===== src/rtl/gray_codec_pkg.sv =====
// rtl/gray_codec_pkg.sv - shared types and code conversion helpers for gray_bin_codec
// Contents: mode typedef, GRAY_MAX_W, gray2bin, bin2gray, popcount.
// All helpers take GRAY_MAX_W-wide words. Callers zero-extend narrower words,
// which leaves the low bits of the result correct for any width up to GRAY_MAX_W.
package gray_codec_pkg;

  localparam int GRAY_MAX_W = 32;

  typedef enum logic {
    MODE_G2B = 1'b0,
    MODE_B2G = 1'b1
  } mode_e;

  // Each binary bit is the XOR of every Gray bit at or above it. Zero upper
  // bits add nothing to that XOR, so narrow words convert correctly.
  function automatic logic [GRAY_MAX_W-1:0] gray2bin(input logic [GRAY_MAX_W-1:0] g);
    logic [GRAY_MAX_W-1:0] b;
    b = '0;
    b[GRAY_MAX_W-1] = g[GRAY_MAX_W-1];
    for (int i = GRAY_MAX_W - 2; i >= 0; i--) begin
      b[i] = b[i+1] ^ g[i];
    end
    return b;
  endfunction

  function automatic logic [GRAY_MAX_W-1:0] bin2gray(input logic [GRAY_MAX_W-1:0] b);
    logic [GRAY_MAX_W-1:0] g;
    g = '0;
    g[GRAY_MAX_W-1] = b[GRAY_MAX_W-1];
    for (int i = 0; i < GRAY_MAX_W - 1; i++) begin
      g[i] = b[i] ^ b[i+1];
    end
    return g;
  endfunction

  function automatic logic [5:0] popcount(input logic [GRAY_MAX_W-1:0] v);
    logic [5:0] cnt;
    cnt = '0;
    for (int i = 0; i < GRAY_MAX_W; i++) begin
      cnt = cnt + 6'(v[i]);
    end
    return cnt;
  endfunction

endpackage


===== src/rtl/gray_codec_slot.sv =====
// rtl/gray_codec_slot.sv - one pipeline slot of gray_bin_codec
// Ports:
//   clk, rst_n           clock, asynchronous active-low reset
//   up_valid, up_data    beat offered by the upstream slot (or the input)
//   down_ready           ready of the downstream slot (or the consumer)
//   valid, data          registered slot contents
//   ready                slot can load this cycle: empty, or draining downstream
module gray_codec_slot #(
  parameter int PW = 9
) (
  input  logic          clk,
  input  logic          rst_n,
  input  logic          up_valid,
  input  logic [PW-1:0] up_data,
  input  logic          down_ready,
  output logic          valid,
  output logic [PW-1:0] data,
  output logic          ready
);

  assign ready = ~valid | down_ready;

  // Loading the upstream valid even when it is low lets bubbles collapse.
  always_ff @(posedge clk or negedge rst_n) begin
    if (!rst_n) begin
      valid <= 1'b0;
      data  <= '0;
    end else if (ready) begin
      valid <= up_valid;
      data  <= up_data;
    end
  end

endmodule


===== src/rtl/gray_bin_codec.sv =====
// rtl/gray_bin_codec.sv - pipelined Gray/binary converter with per-beat direction
// Optional feature macro: GRAY_CODEC_ADJ_CHECK_EN (adds out_adj_err and Gray adjacency tracking).
// Ports:
//   clk, rst_n                      clock, asynchronous active-low reset
//   in_valid, in_ready, in_data     input stream
//   in_mode                         0 = Gray->binary, 1 = binary->Gray
//   out_valid, out_ready, out_data  output stream, STAGES cycles after accept
//   out_mode                        in_mode of the beat being presented
//   out_adj_err                     (macro only) Gray input not adjacent to previous Gray input
module gray_bin_codec
  import gray_codec_pkg::*;
#(
  parameter int WIDTH  = 8,
  parameter int STAGES = 2
) (
  input  logic             clk,
  input  logic             rst_n,
  input  logic             in_valid,
  output logic             in_ready,
  input  logic [WIDTH-1:0] in_data,
  input  logic             in_mode,
  output logic             out_valid,
  input  logic             out_ready,
  output logic [WIDTH-1:0] out_data,
  output logic             out_mode
`ifdef GRAY_CODEC_ADJ_CHECK_EN
  ,
  output logic             out_adj_err
`endif
);

`ifdef GRAY_CODEC_ADJ_CHECK_EN
  localparam int PW = WIDTH + 2;
`else
  localparam int PW = WIDTH + 1;
`endif

  logic [GRAY_MAX_W-1:0] in_ext;
  logic [WIDTH-1:0]      conv;
  logic [PW-1:0]         in_pl;
  logic [PW-1:0]         last_pl;

  assign in_ext = GRAY_MAX_W'(in_data);
  assign conv   = (mode_e'(in_mode) == MODE_B2G) ? WIDTH'(bin2gray(in_ext))
                                                 : WIDTH'(gray2bin(in_ext));

`ifdef GRAY_CODEC_ADJ_CHECK_EN
  logic [WIDTH-1:0] last_gray;
  logic             seen;
  logic             accept;
  logic             is_gray;
  logic [5:0]       dist;
  logic             adj_err_in;

  assign accept     = in_valid & in_ready;
  assign is_gray    = (mode_e'(in_mode) == MODE_G2B);
  assign dist       = popcount(GRAY_MAX_W'(in_data ^ last_gray));
  assign adj_err_in = is_gray & seen & (dist != 6'd1);

  always_ff @(posedge clk or negedge rst_n) begin
    if (!rst_n) begin
      last_gray <= '0;
      seen      <= 1'b0;
    end else if (accept && is_gray) begin
      last_gray <= in_data;
      seen      <= 1'b1;
    end
  end

  assign in_pl       = {adj_err_in, in_mode, conv};
  assign out_adj_err = last_pl[WIDTH+1];
`else
  assign in_pl = {in_mode, conv};
`endif

  // Each generate block owns its own valid/data/ready nets so the ready chain
  // is a set of distinct signals rather than one self-referencing vector.
  for (genvar i = 0; i < STAGES; i++) begin : g_slot
    logic          vld;
    logic [PW-1:0] dat;
    logic          rdy;
    logic          up_vld;
    logic [PW-1:0] up_dat;
    logic          dn_rdy;

    if (i == 0) begin : g_first
      assign up_vld = in_valid;
      assign up_dat = in_pl;
    end else begin : g_mid
      assign up_vld = g_slot[i-1].vld;
      assign up_dat = g_slot[i-1].dat;
    end

    if (i == STAGES - 1) begin : g_last
      assign dn_rdy = out_ready;
    end else begin : g_inner
      assign dn_rdy = g_slot[i+1].rdy;
    end

    gray_codec_slot #(.PW(PW)) u_slot (
      .clk        (clk),
      .rst_n      (rst_n),
      .up_valid   (up_vld),
      .up_data    (up_dat),
      .down_ready (dn_rdy),
      .valid      (vld),
      .data       (dat),
      .ready      (rdy)
    );
  end

  assign in_ready  = g_slot[0].rdy;
  assign out_valid = g_slot[STAGES-1].vld;
  assign last_pl   = g_slot[STAGES-1].dat;
  assign out_data  = last_pl[WIDTH-1:0];
  assign out_mode  = last_pl[WIDTH];

endmodule


===== config.mk =====
export PLATFORM = ihp-sg13g2
export DESIGN_NAME = gray_bin_codec
export DESIGN_NICKNAME = d
export VERILOG_FILES = /design/src/rtl/gray_codec_pkg.sv /design/src/rtl/gray_codec_slot.sv /design/src/rtl/gray_bin_codec.sv
export SDC_FILE = /design/constraint.sdc
export NUM_CORES = 1
export LEC_CHECK = 0
export ABC_AREA = 1
export ABC_CLOCK_PERIOD_IN_PS = 1300
export BUFFER_PORTS_ARGS = -buffer_cell sg13g2_buf_2
export CAP_MARGIN = 20
export CORE_AREA = 25 25 88 91
export DETAILED_ROUTE_END_ITERATION = 16
export DIE_AREA = 0 0 113 116
export PLACE_DENSITY = 0.72
export RECOVER_POWER = 50
export SLEW_MARGIN = 10
export SYNTH_ARGS = -nofsm -noshare
export SYNTH_HDL_FRONTEND = slang
export SYNTH_SLANG_ARGS = --single-unit

===== constraint.sdc =====
create_clock -name clk -period 1.3 [get_ports clk]
set_clock_uncertainty 0.1 [all_clocks]
set_input_delay 0.13 -clock clk [delete_from_list [all_inputs] [get_ports clk]]
set_output_delay 0.13 -clock clk [all_outputs]
set_load 0.02 [all_outputs]

### Word-level counts from Yosys, hierarchy flattened

Cells that the tools add are included.

* add/sub/neg operators: 0
* $mul: 0
* divide/modulo/power cells: 0
* order comparisons: 0
* eq/ne operators: 0
* shift operators: 0
* multiplexer cells: 1
* bitwise operators: 17
* reduce and logical (&&, ||, !) cells: 0

Operator list (count)
* $xor A1 B1 Y1: 13
* $mux W6: 1
* $not A1 Y1: 2
* $or A1 B1 Y1: 2

* register bits after elaboration: 20
* bits in latches: 0
* RAM bits: 0
* memory bits (read-only): 0
* bits of input ports: 13
* memories: 0

### Longest topological paths before layout

* depth in word-level cells: 8
* gate-level depth with buffers: 12
* gate-level depth less buffers: 12

### By module

Synthesis repeated with hierarchy kept, for this count alone.

* cell total of the unflattened synthesis: 122
* area total of the unflattened synthesis: 2057.5 um2

By module, submodules not included
* gray_codec_slot: instances 2, cells each 42, area each 861.8 um2, sequential area each 489.9 um2
* gray_bin_codec: instances 1, cells each 38, area each 333.8 um2, sequential area each 0.0 um2

### Least setup slack after synthesis

Ideal clock, no wire load.

* kind: reg2reg
* start point: register g_slot[1].u_slot.valid
* end point: register g_slot[0].u_slot.data[7]
* library setup time: 0.128 ns
* arrival time: 0.825 ns
* data required time: 1.072 ns
* path slack: 0.247 ns
* cell stages (with the launch flop): 7
* path buffers: 1
* clock period less this slack: 1.053 ns
* cells stage by stage: dfrbpq_1 nor2b_2 inv_1 nor2_2 buf_2 nand2_1 o21ai_1

* cells in the longest elaborated chain, start to end: 3

RTL lines
* start, declared: RTL line gray_codec_slot.sv:16 `output logic valid,`
* start signal, assigned: RTL line gray_codec_slot.sv:29 `valid <= up_valid;`
* $not A1 Y1: RTL line gray_codec_slot.sv:21 `assign ready = ~valid | down_ready;`
* $or A1 B1 Y1 (2 in series): RTL line gray_codec_slot.sv:21
* end signal, assigned: RTL line gray_codec_slot.sv:30 `data <= up_data;`
* end, declared: RTL line gray_codec_slot.sv:17 `output logic [PW-1:0] data,`

No other way between the ends.
A chain may end at the register's enable or synchronous reset.

### Final worst setup path

* start point: register g_slot[1].u_slot.valid
* end point: output in_ready

* cells in the longest elaborated chain, start to end: 3

RTL lines
* $not A1 Y1: RTL line gray_codec_slot.sv:21
* $or A1 B1 Y1 (2 in series): RTL line gray_codec_slot.sv:21
* end, declared: RTL line gray_bin_codec.sv:19 `output logic in_ready,`

No other way between the ends.

==> run_results.csv <==
group,metric,value,unit
critical_path,worstPathArrival,870,ps
job,cap_viol_max_count,0,
synth,muxShareOfSynthArea,0.0418,
placed_design,place_ws,122,ps
synth,ys_warn_count,1,
detailed_routing,routedWlPerCell,21.6,um
synth,yosysMostFrequentCell,"dfrbpq_1",
timing,fin_ws,205,ps
global_routing,grt_overflow,0,
floorplan,num_tap_cells,0,
timing,worst_pin_slew,209,ps
clock_tree,cts_sinks,20,
synth,synthTopCellsByArea,"dfrbpq_1, nand2_1, o21ai_1",
pwr,p_int,1.10,mW
timing,hold_violations,0,
final_layout,drive_gt1_frac,0.230,
clock_tree,clk_pin_slew_worst_paths,50,ps
critical_path,critical-path-slowest-cell,"dfrbpq_1",
timing,relSlewSlack,0.917,
detailed_routing,vias_per_cell,5.51,
final_layout,n_antenna_cell,0,
synth,netlist.area_leader.share,0.564,
detailed_routing,drt_iter0_drc,59,
timing,maxSlewViolCount,0,
clock_tree,cts_buffers,5,
final_layout,nNetsFinal,154,
clock_tree,h-tree-depth,2,
global_routing,grt_pass1_wl,4720,um
pwr,pwr-share-comb,0.165,
outcome,status,"completed",
clock_tree,cts-root-buf,"buf_2",
clock_tree,cts_buffer_depth,2,
critical_path,crit_chain,"nor2b_1 -> inv_1 -> nor2_2 -> inv_2 -> buf_2",
pwr,pwr-share-seq,0.698,
synth,synth-simple-area-share,0.198,
timing,period_share,0.843,
floorplan,die_x,113,um
critical_path,startpoint_type,"flip-flop",
timing,rsz0062_at_grt,"no",
synth,synthXorXnorAreaFrac,0.0334,
floorplan,core,4010,sq um
pwr,finalPower,1.38,mW
floorplan,die_area,13100,sq um
pwr,vdd_drop_max,0.00256,V
final_layout,layout.cells.non_filler,139,
timing,fmax,913,MHz
pwr,p_leak,131,nW
timing,setup_tns,0,ps
worst_hold_path,hp-class,"in -> reg",
synth,synth-main-ff-cell,"dfrbpq_1",
clock_tree,cts_tree,"built",
synth,ys_ff_latch,20,
pwr,power_switching,0.275,mW
detailed_routing,routed_wl,3000,um
synth,yosys.area.top_type,"dfrbpq_1",
global_routing,grt_max_degree,9,
global_routing,grt_pass1_vias,781,
placed_design,gp_congestion,0.510,
critical_path,cp_top_family,"buffers and inverters",
pwr,clockPowerShare,0.138,
detailed_routing,drtPass1Iterations,4,
clock_tree,insertion_delay,180,ps
timing,setup-violations-final,0,
synth,syn_nets,119,
synth,syn_inst,106,
pwr,swShare,0.200,
critical_path,crit_path_end_kind,"output port",
final_layout,multi_input_area,640,sq um
synth,yosysSeqAreaShare,0.564,
floorplan,die_height,116,um
detailed_routing,via_count,766,
final_layout,syn2layout_area_growth,16.4,%
synth,synth_compound_area_frac,0.0970,
synth,synth.distinct_cells,20,
detailed_routing,antenna_left,0,
global_routing,antenna_found_initial,0,
critical_path,worstSetupPathType,"reg -> out",
floorplan,start_util,0.433,
critical_path,cp_max_fo,6,
final_layout,num-fill-cells,247,
placed_design,dp_cells,133,
global_routing,grt.total_usage,0.0336,
floorplan,rows,17,
pwr,powerDensity,682,nW/um^2
final_layout,regArea,980,sq um
critical_path,crit_buf_inv,3,
final_layout,final_util,0.505,
placed_design,port_buffers,23,
timing,drv_fanout,0,
critical_path,cp.required,1070,ps
synth,avgSynthCellArea,16.4,sq um
detailed_routing,drc_errors,0,
timing,period_minus_slack,1100,ps
synth,synth_area,1740,sq um
synth,synth_comb_area_leader,"simple AND/OR/NAND/NOR gates",
synth,synthTopCellsByCount,"dfrbpq_1, nand2_1, inv_1",
floorplan,pin_count,24,
critical_path,slowest_delay,200,ps
placed_design,hpwl,2510,um
[placed cells by master, fill, tap and decap left out, drive strengths merged]
cell type | synthesis | final
buf | 2 | 34
nand2 | 23 | 23
dfrbpq | 20 | 20
inv | 17 | 17
o21ai | 11 | 11
nand3 | 8 | 8
nor2 | 6 | 6
mux2 | 4 | 4
a21oi | 4 | 4
a22oi | 3 | 3
xnor2 | 2 | 2
xor2 | 2 | 2
nor2b | 1 | 1
and2 | 1 | 1
nor3 | 1 | 1
nand2b | 1 | 1
dlygate4sd3 | 0 | 1
[power groups by stage]
stage | Combinational [mW] | Clock [mW] | Sequential [mW]
finish | 0.227 | 0.190 | 0.962
global route | 0.254 | 0.217 | 0.970
CTS | 0.236 | 0.194 | 0.965
detailed placement | 0.234 | 0 | 0.976
global placement | 0.228 | 0 | 0.973
floorplan | 0.108 | 0 | 1.00
[stage by stage]
step | hold slack (ps) | area (sq um)
6_report | 73.1 | 2020
5_1_grt | 61.5 | 2020
4_1_cts | 11.4 | 2020
3_5_place_dp | 182 | 1970
3_3_place_gp | 178 | 1970
2_1_floorplan | 127 | 1740
[worst reg2reg max path, stage by stage, from the launching register on]
cell and delay, ps:
dfrbpq_1 200, nor2b_1 120, inv_1 60, nor2_2 120, buf_1 180, a21oi_1 80, a22oi_1 90
[final cells by class]
cell class                      count  area share
Clock buffer                        5      0.0224
Multi-Input combinational cell     67       0.317
Timing Repair Buffer               30       0.128
Inverter                           17      0.0484
Sequential cell                    20       0.484
[routing by layer]
metal / share of wire / routed length [um] / global-route usage
Metal2: 0.55 / 1650 / 0.0883
Metal3: 0.43 / 1300 / 0.0498
Metal4: 0.018 / 55 / 0
Metal5: 0 / 0 / 0
[logic make-up (layout without fill, tap and decap cells)]
family	after synthesis	in the layout
AO/OA/AOI/OAI	18	18
XOR/XNOR	4	4
buffers and inverters	19	52
flip-flops	20	20
multiplexers	4	4
AND/OR/NAND/NOR	41	41
[timing repair]
action,in CTS,in global routing
setup buffers,0,0
gates resized for setup,0,0
endpoints found under the hold margin,0,1
hold buffers,0,1
[final timing paths]
| path | from | endpoint | slack (ps) | depth (start not counted) |
|---|---|---|---|---|
| min in group asynchronous | rst_n | g_slot[1].u_slot.valid | 120 | 1 |
| min reg2reg | g_slot[0].u_slot.data[8] | g_slot[0].u_slot.data[8] | 200 | 2 |
| max reg2reg | g_slot[1].u_slot.valid | g_slot[0].u_slot.data[3] | 230 | 6 |
| min | out_ready | g_slot[1].u_slot.valid | 70 | 4 |
| max in group asynchronous | rst_n | g_slot[0].u_slot.data[5] | 700 | 2 |
| max | g_slot[1].u_slot.valid | in_ready | 200 | 5 |
[state kept, by name (all words and copies together) (netlist names)]
name	flops
g_slot.u_slot.data	18
g_slot.u_slot.valid	2
(Power assumes the default switching activity.)
